### src/rtl/mult_accumulator.sv
// mult_accumulator: control and accumulate stage of a sequential shift-add multiplier.
// Revision 1.0 - initial release.
`default_nettype none

module mult_accumulator #(
  parameter int DW = 8
) (
  input  logic              i_clk,
  input  logic              i_rst,
  input  logic              i_start,
  input  logic [DW-1:0]     i_multiplicand,
  input  logic              i_lsb,
  output logic              o_load,
  output logic              o_busy,
  output logic              o_done,
  output logic [2*DW-1:0]   o_product
);

  localparam int CW = $clog2(DW + 1);
  localparam logic [CW-1:0] LAST_COUNT = CW'(DW - 1);

  typedef enum logic [1:0] {
    IDLE = 2'd0,
    LOAD = 2'd1,
    RUN  = 2'd2,
    DONE = 2'd3
  } state_t;

  state_t            state;
  state_t            state_next;
  logic [CW-1:0]     count;
  logic [2*DW-1:0]   acc;
  logic [2*DW-1:0]   mcand;
  logic [2*DW-1:0]   acc_sum;
  logic              last_bit;

  // Sum including this cycle's partial product, so the final add lands in o_product.
  assign acc_sum  = acc + (i_lsb ? mcand : '0);
  assign last_bit = (count == LAST_COUNT);

  always_ff @(posedge i_clk or negedge i_rst) begin
    if (!i_rst) begin
      state <= IDLE;
    end else begin
      state <= state_next;
    end
  end

  always_comb begin
    state_next = state;
    o_load     = 1'b0;
    o_busy     = 1'b0;
    o_done     = 1'b0;
    case (state)
      IDLE: begin
        if (i_start) state_next = LOAD;
      end
      LOAD: begin
        o_load     = 1'b1;
        o_busy     = 1'b1;
        state_next = RUN;
      end
      RUN: begin
        o_busy = 1'b1;
        if (last_bit) state_next = DONE;
      end
      DONE: begin
        o_done     = 1'b1;
        state_next = IDLE;
      end
      default: state_next = IDLE;
    endcase
  end

  always_ff @(posedge i_clk or negedge i_rst) begin
    if (!i_rst) begin
      count     <= '0;
      acc       <= '0;
      mcand     <= '0;
      o_product <= '0;
    end else begin
      case (state)
        LOAD: begin
          mcand <= {{DW{1'b0}}, i_multiplicand};
          acc   <= '0;
          count <= '0;
        end
        RUN: begin
          acc   <= acc_sum;
          mcand <= mcand << 1;
          count <= count + 1'b1;
          if (last_bit) o_product <= acc_sum;
        end
        default: ;
      endcase
    end
  end

endmodule

`default_nettype wire

### config.mk
export PLATFORM = asap7
export DESIGN_NAME = mult_accumulator
export DESIGN_NICKNAME = d
export VERILOG_FILES = /design/src/rtl/mult_accumulator.sv
export SDC_FILE = /design/constraint.sdc
export NUM_CORES = 1
export LEC_CHECK = 0
export ABC_CLOCK_PERIOD_IN_PS = 550
export BUFFER_PORTS_ARGS = -buffer_cell BUFx3_ASAP7_75t_R
export CELL_PAD_IN_SITES_DETAIL_PLACEMENT = 1
export CELL_PAD_IN_SITES_GLOBAL_PLACEMENT = 2
export CORE_AREA = 1 1 17.2 11
export CORNER = WC
export DETAILED_ROUTE_END_ITERATION = 10
export DIE_AREA = 0 0 18.2 12
export GPL_ROUTABILITY_DRIVEN = 0
export PLACE_DENSITY = 0.79
export SYNTH_ARGS = -nofsm -noshare
export SYNTH_HDL_FRONTEND = slang
export SYNTH_SLANG_ARGS = --single-unit
export TNS_END_PERCENT = 50
### constraint.sdc
# times in ps, capacitances in fF
create_clock -name i_clk -period 550 [get_ports i_clk]
set_input_delay 55 -clock i_clk [delete_from_list [all_inputs] [get_ports i_clk]]
set_output_delay 55 -clock i_clk [all_outputs]
set_load 2 [all_outputs]
==> results of run 1 <==
-- flip-flops by register name, summed over array words and instances (netlist names) --
signal	flops
acc	16
mcand	16
o_product	16
count	4
state	2
-- through the flow --
| step | setup WS [ps] | cells |
|---|---|---|
| after floorplan | -7.64 | 488 |
| after global placement | 1.82 | 590 |
| after detailed placement | -9.42 | 590 |
| after CTS | -13.6 | 601 |
| after global routing | -26.2 | 603 |
| final | -9.03 | 603 |
-- cells by family after synthesis --
logic type | share of synthesized area
XOR/XNOR | 0.0876
AO/OA/AOI/OAI | 0.229
other | 0.000761
flip-flops | 0.356
adder cells (fa/ha/maj) | 0.0287
AND/OR/NAND/NOR | 0.217
buffers and inverters | 0.0807
-- layer usage --
layer	vias to the layer above	track usage	part of all wire
M2	2467	0.213	0.49
M3	160	0.131	0.44
M6	0	0	0
M5	0	0.0105	0.0097
M7	-	0	0
M4	16	0.0183	0.060
M1	1597	-	-
-- critical path, stage by stage, from the launching register on --
cell and delay (ps):
DFFASRHQNx1 104, OR3x1 63, FAx1 49, INVx1 26
AO22x1 42, OR3x1 47, AND3x1 32, OA31x2 50
OA21x2 42, XOR2x2 51, AO21x1 28
-- path summary, 6_finish.rpt --
check | to | start | slack, ps | cells past startpoint
setup / recovery | o_product[12] | mcand[0] | -9 | 10
hold / removal | o_product[8] | i_rst | 16 | 2
setup reg to reg | o_product[12] | mcand[0] | -9 | 10
hold reg to reg | o_product[5] | o_product[5] | 84 | 1
max in group asynchronous | mcand[7] | i_rst | 372 | 3
min in group i_clk | state[0] | i_start | 17 | 3
-- power groups by stage --
stage	Clock [mW]	Combinational (mW)	Sequential, mW
after CTS	0.0551	0.405	0.186
after global placement	0	0.398	0.188
after global routing	0.0575	0.427	0.189
after floorplan	0	0.338	0.179
final	0.0535	0.405	0.186
after detailed placement	0	0.402	0.188
-- cells in the mapped netlist (all sizes together) --
cell,number,share of area
OA211,20,0.041
OR2,15,0.023
AND2,32,0.049
OA22,2,0.0051
NAND2,25,0.038
AND5,3,0.0061
AO22,2,0.0046
NOR2,22,0.034
OA31,2,0.0076
AO21,43,0.065
AND3,16,0.024
NOR3,1,0.0028
XNOR2,24,0.068
AOI21,11,0.022
AOI22,1,0.0025
XOR2,7,0.020
OR5,2,0.0041
DFFASRHQN,54,0.36
FA,1,0.0036
INV,53,0.041
MAJ,11,0.025
AO222,1,0.0030
AO32,3,0.0061
TIEHI,1,0.00076
OAI22,6,0.015
AO221,3,0.0076
OAI21,9,0.018
AOI211,3,0.0091
OA21,12,0.021
OR3,11,0.017
OR4,6,0.011
AND4,5,0.0089
BUF,28,0.039
-- layout make-up --
class	instances	area, um^2
sequential	54	20.5
timing repair buffer	63	5.06
multi-input combinational	299	32.5
tap	72	2.10
inverter	53	2.38
fill	988	91.2
clock buffer	8	0.962
tie	54	2.36
-- what timing repair did --
item | CTS | global route
setup endpoints to repair | 5 | 11
pin swaps | 2 | 9
cloned | 0 | 0
resized for setup | 1 | 3
hold buffers | 2 | 0
hold endpoints to repair | 20 | 0
setup buffers | 1 | 2
==> results.md, run 1 <==
- Remaining Overflow, GRT: 0
- Switching pwr: 0.270 mW
- Hold Violations, Final: 0
- Buffer type at the clock tree root: BUFx4
- Max-capacitance violation count: 0
- Number of core rows: 36
- M2 Routed Length: 650 um
- Max-slew headroom at the worst pin: 0.318
- DPL Wire Length: 1030 um
- Maximum number of pins on one net before global-route repair: 45
- Max clock buf depth: 2
- TritonCTS sink count: 54
- Highest achievable clock rate: 1.79 GHz
- Area of the placeable core: 157 um^2
- Remaining routing DRC violations: 0
- Length of routed M4 wiring: 80 um
- Run status: finished with violations
- Ratio of routed vias to standard cells: 7.03
- Vert. Die Dim: 12 um
- Starting density of the core: 0.366
- Post-synthesis cell type count: 38
- Startpoint type of the worst setup path: register
- Per-instance average area after synthesis: 0.132 um^2
- Number of setup violations in the final report: 4
- Synth Warn #: 1
- Number of CTS-inserted buffers: 5
- Largest vdd supply drop: 2.53 mV
- Clock tree from TritonCTS: built
- Area growth from synthesis to layout: 14.5%
- Total power draw: 0.644 mW
- Power per cell area: 9780 nW/um^2
- Worst hold margin: 16.3 ps
- Routed Antenna Nets: 0
- Final period util: 1.02
- Crit path kind: register to register
- Overall routing resource usage: 0.0756
- Final Net Count: 543
- Fraction of power spent switching nets: 0.419
- Smallest setup slack after layout: -9.03 ps
- Critical Path RT: 613 ps
- Count of pins over their slew limit: 0
- Type of the worst min-delay path: input port to asynchronous set/reset pin
- Number of global-route vias before repair: 3990
- Number of instances in the synthesized netlist: 435
- Part of the total power dissipated in sequential elements: 0.288
- Total number of vias: 4240
- CP arrival: 622 ps
- Violated checks: negative setup slack
- Clock Latency Late Sink: 87 ps
- Cell leakage power: 690 nW
- Combinational fraction of design power: 0.629
- Worst Tran Pin Value: 218 ps
- Detailed Routing Iterations Pass 1: 4
- Buffers on Ports: 30
- Share of layout cells above drive strength 1: 0.377
- Post-layout minimum cycle time: 559 ps
- Post-DR wirelength/cell: 2.21 um
- Worst-case clock skew: 7.55 ps
- Type of element capturing the critical path: register
- Die Footprint: 218 um^2
- Area post-placement: 64.3 um^2
- Overall die width: 18.2 um
- Critical Path Fanout Max: 5
- Summed instance area of the synthesized netlist: 57.4 um^2
- Clock-pin slew of the registers on the worst-case setup and hold paths: 46 ps
- Flop and latch count out of synthesis: 54
- Sequential area share after synthesis: 0.356
- Io pins: 31
- Most frequent cells in the layout: DFFASRHQNx1, TIEHIx1, INVx1
- Initial DRC count: 113
- Count of inserted antenna diode cells: 0
- Setup tns final: -29.7 ps
- Setup repair after global routing missed its margin: true
- Global-route wire length before repair: 2120 um
- H-tree depth: 2
- Final core area utilization: 0.419
- Internal power: 0.373 mW
- Fin area: 65.8 um^2
- WL final: 1340 um
- Sum of M3 wire segment lengths after detailed routing: 591 um
- Clock group share of total power: 0.083
Power figures use the tool's default switching activity.
==> run 2, diff against run 1 <==
--- a/config.mk
+++ b/config.mk
@@ -6,7 +6,7 @@
 export NUM_CORES = 1
 export LEC_CHECK = 0
 export ABC_CLOCK_PERIOD_IN_PS = 550
-export BUFFER_PORTS_ARGS = -buffer_cell BUFx3_ASAP7_75t_R
+export BUFFER_PORTS_ARGS = -buffer_cell BUFx2_ASAP7_75t_R
 export CELL_PAD_IN_SITES_DETAIL_PLACEMENT = 1
 export CELL_PAD_IN_SITES_GLOBAL_PLACEMENT = 2
 export CORE_AREA = 1 1 17.2 11
@@ -14,6 +14,7 @@
 export DETAILED_ROUTE_END_ITERATION = 10
 export DIE_AREA = 0 0 18.2 12
 export GPL_ROUTABILITY_DRIVEN = 0
+export MAX_ROUTING_LAYER = M5
 export PLACE_DENSITY = 0.79
 export SYNTH_ARGS = -nofsm -noshare
 export SYNTH_HDL_FRONTEND = slang
==> run 2 against run 1 <==
Effect of this change:
- the flow still finishes with violations (negative setup slack)
- hold slack worse by 7.2 ps
- via count is 0.97% higher
- die area did not move
- non-clock buffer count rose by 5
- cell count up 0.83%
- largest power group unchanged
==> results.md, run 2 (same netlist as run 1, synthesis figures left out) <==
- Capture instance of the worst register-to-register path: acc[12] (was o_product[12])
- Starting density of the core: 0.366 (unchanged)
- Critical Path RT: 610 ps (was 613 ps)
- Clock group share of total power: 0.086 (was 0.083)
- Overall routing resource usage: 0.0973 (was 0.0756)
- Worst Tran Pin Value: 234 ps (was 218 ps)
- Total power draw: 0.644 mW (about the same)
- H-tree depth: 2 (unchanged)
- Type of the worst min-delay path: input port to asynchronous set/reset pin (unchanged)
- Share of layout cells above drive strength 1: 0.381 (was 0.377)
- Violated checks: negative setup slack (unchanged)
- Vert. Die Dim: 12 um (unchanged)
- Routed Antenna Nets: 0 (unchanged)
- Setup repair after global routing missed its margin: true (unchanged)
- Die Footprint: 218 um^2 (unchanged)
- Global-route wire length before repair: 2110 um (was 2120 um)
- Io pins: 31 (unchanged)
- Number of global-route vias before repair: 3948 (was 3990)
- Combinational fraction of design power: 0.627 (was 0.629)
- Buffers on Ports: 30 (unchanged)
- Area used by multi-input combinational logic: 32.4 um^2 (was 32.5 um^2)
- Registers with the most flip-flops: acc x16, mcand x16, o_product x16 (unchanged)
- Total number of vias: 4281 (was 4240)
- Ratio of routed vias to standard cells: 7.04 (was 7.03)
- Crit path kind: register to register (unchanged)
- Most frequent cells in the layout: BUFx2, DFFASRHQNx1, TIEHIx1 (was DFFASRHQNx1, TIEHIx1, INVx1)
- Highest achievable clock rate: 1.78 GHz (was 1.79 GHz)
- Largest vdd supply drop: 2.63 mV (was 2.53 mV)
- Sum of M3 wire segment lengths after detailed routing: 578 um (was 591 um)
- WL final: 1350 um (was 1340 um)
- Power per cell area: 9780 nW/um^2 (about the same)
- Critical Path Fanout Max: 5 (unchanged)
- Fraction of power spent switching nets: 0.423 (was 0.419)
- Hold Violations, Final: 0 (unchanged)
- Switching pwr: 0.272 mW (was 0.270 mW)
- Count of pins over their slew limit: 0 (unchanged)
- Max-slew headroom at the worst pin: 0.270 (was 0.318)
- Clock-pin slew of the registers on the worst-case setup and hold paths: 50 ps (was 46 ps)
- Max clock buf depth: 2 (unchanged)
- Post-DR wirelength/cell: 2.22 um (was 2.21 um)
- M2 Routed Length: 678 um (was 650 um)
- Internal power: 0.370 mW (was 0.373 mW)
- Worst hold margin: 9.09 ps (was 16.3 ps)
- Number of setup violations in the final report: 6 (was 4)
- Remaining Overflow, GRT: 0 (unchanged)
- Fill cell count: 1024 (was 988)
- Area of the placeable core: 157 um^2 (unchanged)
- Final Net Count: 548 (was 543)
- Detailed Routing Iterations Pass 1: 3 (was 4)
- Worst-case clock skew: 8.19 ps (was 7.55 ps)
- Type of element capturing the critical path: register (unchanged)
- Maximum number of pins on one net before global-route repair: 44 (was 45)
- Post-layout minimum cycle time: 562 ps (was 559 ps)
- Buffer type at the clock tree root: BUFx4 (unchanged)
- CP arrival: 622 ps (about the same)
- Remaining routing DRC violations: 0 (unchanged)
- TritonCTS sink count: 54 (unchanged)
- Overall die width: 18.2 um (unchanged)
- Cell leakage power: 678 nW (was 690 nW)
- Startpoint type of the worst setup path: register (unchanged)
- Worst reg-to-reg path cell count: 10 (unchanged)
- Part of the total power dissipated in sequential elements: 0.287 (was 0.288)
- Most prevalent standard cell on the critical path: OR3x1 (unchanged)
- Clock tree from TritonCTS: built (unchanged)
- CP Cell Sequence: OR3x1, FAx1, INVx1, AO22x1, OR3x1, AND3x1, OA31x2, OA21x2, XOR2x2, AO21x1 (unchanged)
- Cell with the largest stage delay on the worst path: DFFASRHQNx1 (unchanged)
- Startpoint of the most critical register-to-register path: acc[0] (was mcand[0])
- Leading cell type in the layout, fill and taps excluded: BUFx2
- Max-capacitance violation count: 0 (unchanged)
- Sequential Area: 20.5 um^2 (unchanged)
- Length of routed M4 wiring: 78 um (was 80 um)
- Number of core rows: 36 (unchanged)
- DPL Wire Length: 1060 um (was 1030 um)
- Final period util: 1.02 (about the same)
- Run status: finished with violations (unchanged)
- Critical path's largest stage delay: 106 ps (was 104 ps)
- Initial DRC count: 72 (was 113)
- Number of CTS-inserted buffers: 5 (unchanged)
- Smallest setup slack after layout: -11.8 ps (was -9.03 ps)
- Clock Latency Late Sink: 88 ps (was 87 ps)
- Area growth from synthesis to layout: 14.5% (about the same)
- Count of inserted antenna diode cells: 0 (unchanged)
- Worst-case register-to-register setup slack: -12 ps (was -9 ps)
==> run 2: cell types whose count changed in the layout (fill, tap and decap cells not counted), sizes merged <==
| cell | previous run | this run |
|---|---|---|
| BUF | 71 | 75 |
| INV | 53 | 54 |
==> run 2: critical path: cells and delay by family, from the launching register on <==
family | cells | cell delay (ps)
flip-flops | 1 | 106
buffers and inverters | 1 | 27
adder cells (fa/ha/maj) | 1 | 46
XOR/XNOR | 1 | 51
AO/OA/AOI/OAI | 4 | 161
AND/OR/NAND/NOR | 3 | 142
==> run 2: timing repair <==
item | 4_1_cts | 5_1_grt
hold buffers | 2 | 0
cloned | 0 | 0
setup buffers | 1 | 2
gates resized for setup | 1 | 3
endpoints found under the hold margin | 24 | 0
pin swaps | 0 | 5
endpoints found under the setup margin | 3 | 14
==> run 2: routing by layer <==
| layer | track usage | share of wire | up-vias |
|---|---|---|---|
| M1 | - | - | 1606 |
| M2 | 0.216 | 0.50 | 2479 |
| M3 | 0.128 | 0.43 | 180 |
| M4 | 0.0155 | 0.058 | 16 |
| M5 | 0.00887 | 0.012 | 0 |
| M6 | - | 0 | 0 |
| M7 | - | 0 | - |
==> run 2: cell type report <==
class / instances / area share
Timing Repair Buffer: 68 / 0.0771
Multi-Input combinational cell: 299 / 0.493
Tie cell: 54 / 0.0359
Sequential cell: 54 / 0.311
Clock buffer: 7 / 0.0140
Inverter: 53 / 0.0361
Clock inverter: 1 / 0.00111
Tap cell: 72 / 0.0319
==> run 2: through the flow <==
stage / TNS [ps] / setup WS [ps] / area, um^2 / utilization / cells
after floorplan: -15.2 / -7.64 / 59.8 / - / 488
after global placement: 0 / 6.43 / 64.3 / 0.410 / 595
after global routing: -131 / -26.4 / 65.8 / 0.419 / 608
after CTS: -13.2 / -4.85 / 65.5 / 0.418 / 606
final: -28.5 / -11.8 / 65.8 / 0.419 / 608
after detailed placement: 0 / 0.537 / 64.3 / 0.410 / 595
==> run 2: power groups by stage <==
stage	Clock, mW	Combinational (mW)	Sequential, mW
after floorplan	0	0.338	0.179
after global placement	0	0.396	0.187
after detailed placement	0	0.401	0.187
after CTS	0.0567	0.404	0.185
after global routing	0.0582	0.425	0.188
final	0.0552	0.404	0.185
==> run 2: how the worst max path moves through the flow <==
stage	start	endpoint	slack [ps]	cells past startpoint
finish	acc[0]	acc[12]	-12	10
CTS	acc[0]	acc[12]	-5	10
floorplan	acc[0]	o_product[12]	-8	10
global route	acc[0]	o_product[12]	-26	10
global placement	i_lsb	acc[12]	6	12
detailed placement	i_lsb	acc[12]	0.5	12
==> run 3, diff against run 2 <==
==> config.mk (replaced) <==
export PLATFORM = asap7
export DESIGN_NAME = mult_accumulator
export DESIGN_NICKNAME = d
export VERILOG_FILES = /design/src/rtl/mult_accumulator.sv
export SDC_FILE = /design/constraint.sdc
export NUM_CORES = 1
export LEC_CHECK = 0
export ABC_CLOCK_PERIOD_IN_PS = 550
export CELL_PAD_IN_SITES_DETAIL_PLACEMENT = 1
export CELL_PAD_IN_SITES_GLOBAL_PLACEMENT = 2
export CORE_AREA = 1 1 16.8 10.8
export CORNER = WC
export DETAILED_ROUTE_END_ITERATION = 10
export DIE_AREA = 0 0 17.8 11.8
export DONT_BUFFER_PORTS = 1
export GPL_ROUTABILITY_DRIVEN = 0
export MAX_ROUTING_LAYER = M5
export PLACE_DENSITY = 0.81
export SYNTH_ARGS = -nofsm -noshare
export SYNTH_HDL_FRONTEND = slang
export SYNTH_SLANG_ARGS = --single-unit
export TNS_END_PERCENT = 50
==> constraint.sdc (replaced) <==
# times in ps, capacitances in fF
create_clock -name i_clk -period 550 [get_ports i_clk]
set_input_delay 55 -clock i_clk [delete_from_list [all_inputs] [get_ports i_clk]]
set_output_delay 55 -clock i_clk [all_outputs]
set_load 10 [all_outputs]
==> run 3 against run 2 <==
Effect of this change:
- the flow now finishes without violations
- clock skew decreased by 1.6 ps
- total power increased by 5.1%
- via count decreased by 2.5%
- highest routed layer unchanged
- wire length decreased by 1.9%
- cell count decreased by 4.1%
- global-route usage increased by 0.35 points
- core utilization decreased by 0.061 points
- critical path type unchanged
==> results.md, run 3 (same netlist as run 1, synthesis figures left out) <==
- Number of global-route vias before repair: 3778 (was 3948)
- Type of the worst min-delay path: input port to register (was input port to asynchronous set/reset pin)
- Most prevalent standard cell on the critical path: OR3x1 (unchanged)
- Uppermost signal routing layer after detailed routing: M5 (unchanged)
- Final period util: 0.994 (was 1.02)
- DPL Wire Length: 1040 um (was 1060 um)
- Max-slew headroom at the worst pin: 0.435 (was 0.270)
- Buffers on Ports: 0 (was 30)
- Global-route wire length before repair: 2060 um (was 2110 um)
- Largest vdd supply drop: 3.26 mV (was 2.63 mV)
- Worst reg-to-reg path cell count: 10 (unchanged)
- Highest achievable clock rate: 1.83 GHz (was 1.78 GHz)
- Crit path kind: register to register (unchanged)
- Cell with the largest stage delay on the worst path: DFFASRHQNx1 (unchanged)
- Setup tns final: 0 ps (was -28.5 ps)
- Hold path depth: 2
- Length of routed M4 wiring: 91 um (was 78 um)
- Sum of M3 wire segment lengths after detailed routing: 558 um (was 578 um)
- Ratio of routed vias to standard cells: 7.16 (was 7.04)
- Overall routing resource usage: 0.101 (was 0.0973)
- Critical Path RT: 609 ps (was 610 ps)
- Number of setup violations in the final report: 0 (was 6)
- Critical Path Fanout Max: 5 (unchanged)
- Maximum number of pins on one net before global-route repair: 55 (was 44)
- Clock tree from TritonCTS: built (unchanged)
- Count of inserted antenna diode cells: 0 (unchanged)
- Routed Antenna Nets: 0 (unchanged)
- Fin area: 64.1 um^2 (was 65.8 um^2)
- Buffer type at the clock tree root: BUFx4 (unchanged)
- Area of the placeable core: 153 um^2 (was 157 um^2)
- Total placed cells including tap cells: 565 (was 595)
- Run status: complete, no violations (was finished with violations)
- Hold Violations, Final: 0 (unchanged)
- Worst Tran Pin Value: 181 ps (was 234 ps)
- Vert. Die Dim: 11.8 um (was 12 um)
- Remaining Overflow, GRT: 0 (unchanged)
- Initial DRC count: 79 (was 72)
- Power per cell area: 10500 nW/um^2 (was 9780 nW/um^2)
- Worst-case clock skew: 6.62 ps (was 8.19 ps)
- Clock-pin slew of the registers on the worst-case setup and hold paths: 44 ps (was 50 ps)
- Area growth from synthesis to layout: 11.7% (was 14.5%)
- Clock Latency Late Sink: 86 ps (was 88 ps)
- Number of core rows: 36 (unchanged)
- H-tree depth: 2 (unchanged)
- Starting density of the core: 0.375 (was 0.366)
- Critical path's largest stage delay: 101 ps (was 106 ps)
- Final Net Count: 523 (was 548)
- Cell leakage power: 645 nW (was 678 nW)
- Total number of vias: 4172 (was 4281)
- Number of CTS-inserted buffers: 5 (unchanged)
- CP arrival: 606 ps (was 622 ps)
- Max clock buf depth: 2 (unchanged)
- WL final: 1330 um (was 1350 um)
- Count of pins over their slew limit: 0 (unchanged)
- M2 Routed Length: 662 um (was 678 um)
- Max-capacitance violation count: 0 (unchanged)
- Detailed Routing Iterations Pass 1: 3 (unchanged)
- Die Footprint: 210 um^2 (was 218 um^2)
- CP Cell Sequence: OR3x1, FAx1, INVx1, AO22x1, OR3x1, AND3x1, OA31x2, OA21x2, XOR2x2, AO21x1 (unchanged)
- TritonCTS sink count: 54 (unchanged)
- Fin cells: 583 (was 608)
- Registers with the most flip-flops: acc x16, mcand x16, o_product x16 (unchanged)
- Most frequent cells in the layout: DFFASRHQNx1, TIEHIx1, INVx1 (was BUFx2, DFFASRHQNx1, TIEHIx1)
- Remaining routing DRC violations: 0 (unchanged)
- Post-DR wirelength/cell: 2.27 um (was 2.22 um)
- Setup repair after global routing missed its margin: true (unchanged)
- Area post-placement: 62.2 um^2 (was 64.3 um^2)
- Io pins: 31 (unchanged)
- Type of element capturing the critical path: register (unchanged)
- Share of layout cells above drive strength 1: 0.350 (was 0.381)
- Overall die width: 17.8 um (was 18.2 um)
- Startpoint type of the worst setup path: register (unchanged)
- Post-layout minimum cycle time: 547 ps (was 562 ps)
-- run 3: cell types whose count changed in the layout (fill, tap and decap cells not counted), sizes merged --
cell,delta
BUF,-24
INV,-1
-- run 3: per-stage QoR --
step / setup WS, ps / util / hold WS, ps / total power [mW]
final: 3.06 / 0.418 / 11.1 / 0.676
after floorplan: -7.64 / - / 26.8 / 0.561
after global routing: -13.7 / 0.418 / 7.01 / 0.704
after CTS: -1.69 / 0.417 / 0.0835 / 0.678
after detailed placement: -1.45 / 0.406 / 29.1 / 0.619
after global placement: 8.77 / 0.406 / 29.5 / 0.612
-- run 3: critical path: cells and delay by family, from the launching register on --
family          cells  cell delay [ps]
compound gates      4              159
xor+xnor            1               51
fa+ha+maj           1               46
buf+inv             1               27
flops               1              101
simple gates        3              136
-- run 3: path summary, 6_finish.rpt --
path	startpoint	endpoint	slack [ps]
hold / removal	i_multiplicand[3]	mcand[3]	11
setup / recovery	acc[0]	acc[12]	3
min in group asynchronous	i_rst	o_product[1]	12
max in group asynchronous	i_rst	count[0]	475
setup reg to reg	acc[0]	acc[12]	3
hold reg to reg	o_product[4]	o_product[4]	83
-- run 3: per-layer routing --
layer  vias to the layer above  track usage
M1                        1556            -
M2                        2423        0.215
M3                         182        0.133
M4                          11       0.0222
M5                           0      0.00917
M6                           0            -
M7                           -            -
-- run 3: repair_timing --
item | in CTS | in global routing
pin swaps | 4 | 3
setup endpoints to repair | 2 | 14
endpoints found under the hold margin | 57 | 8
hold buffers | 6 | 1
setup buffers | 2 | 1
-- run 3: cell type report --
type,instances,area (um^2)
timing repair buffer,43,3.46
multi-input combinational,299,32.3
clock buffer,8,1.04
inverter,53,2.38
tap,72,2.10
sequential,54,20.5
fill,969,89.1
tie,54,2.36
-- run 3: where the power goes --
| group | leakage [nW] | internal (mW) | switching, mW | total (mW) |
|---|---|---|---|---|
| registers | 120 | 0.141 | 0.0409 | 0.183 |
| logic | 508 | 0.196 | 0.242 | 0.439 |
| clock network | 18.2 | 0.0272 | 0.0280 | 0.0552 |
| total | 645 | 0.365 | 0.311 | 0.676 |
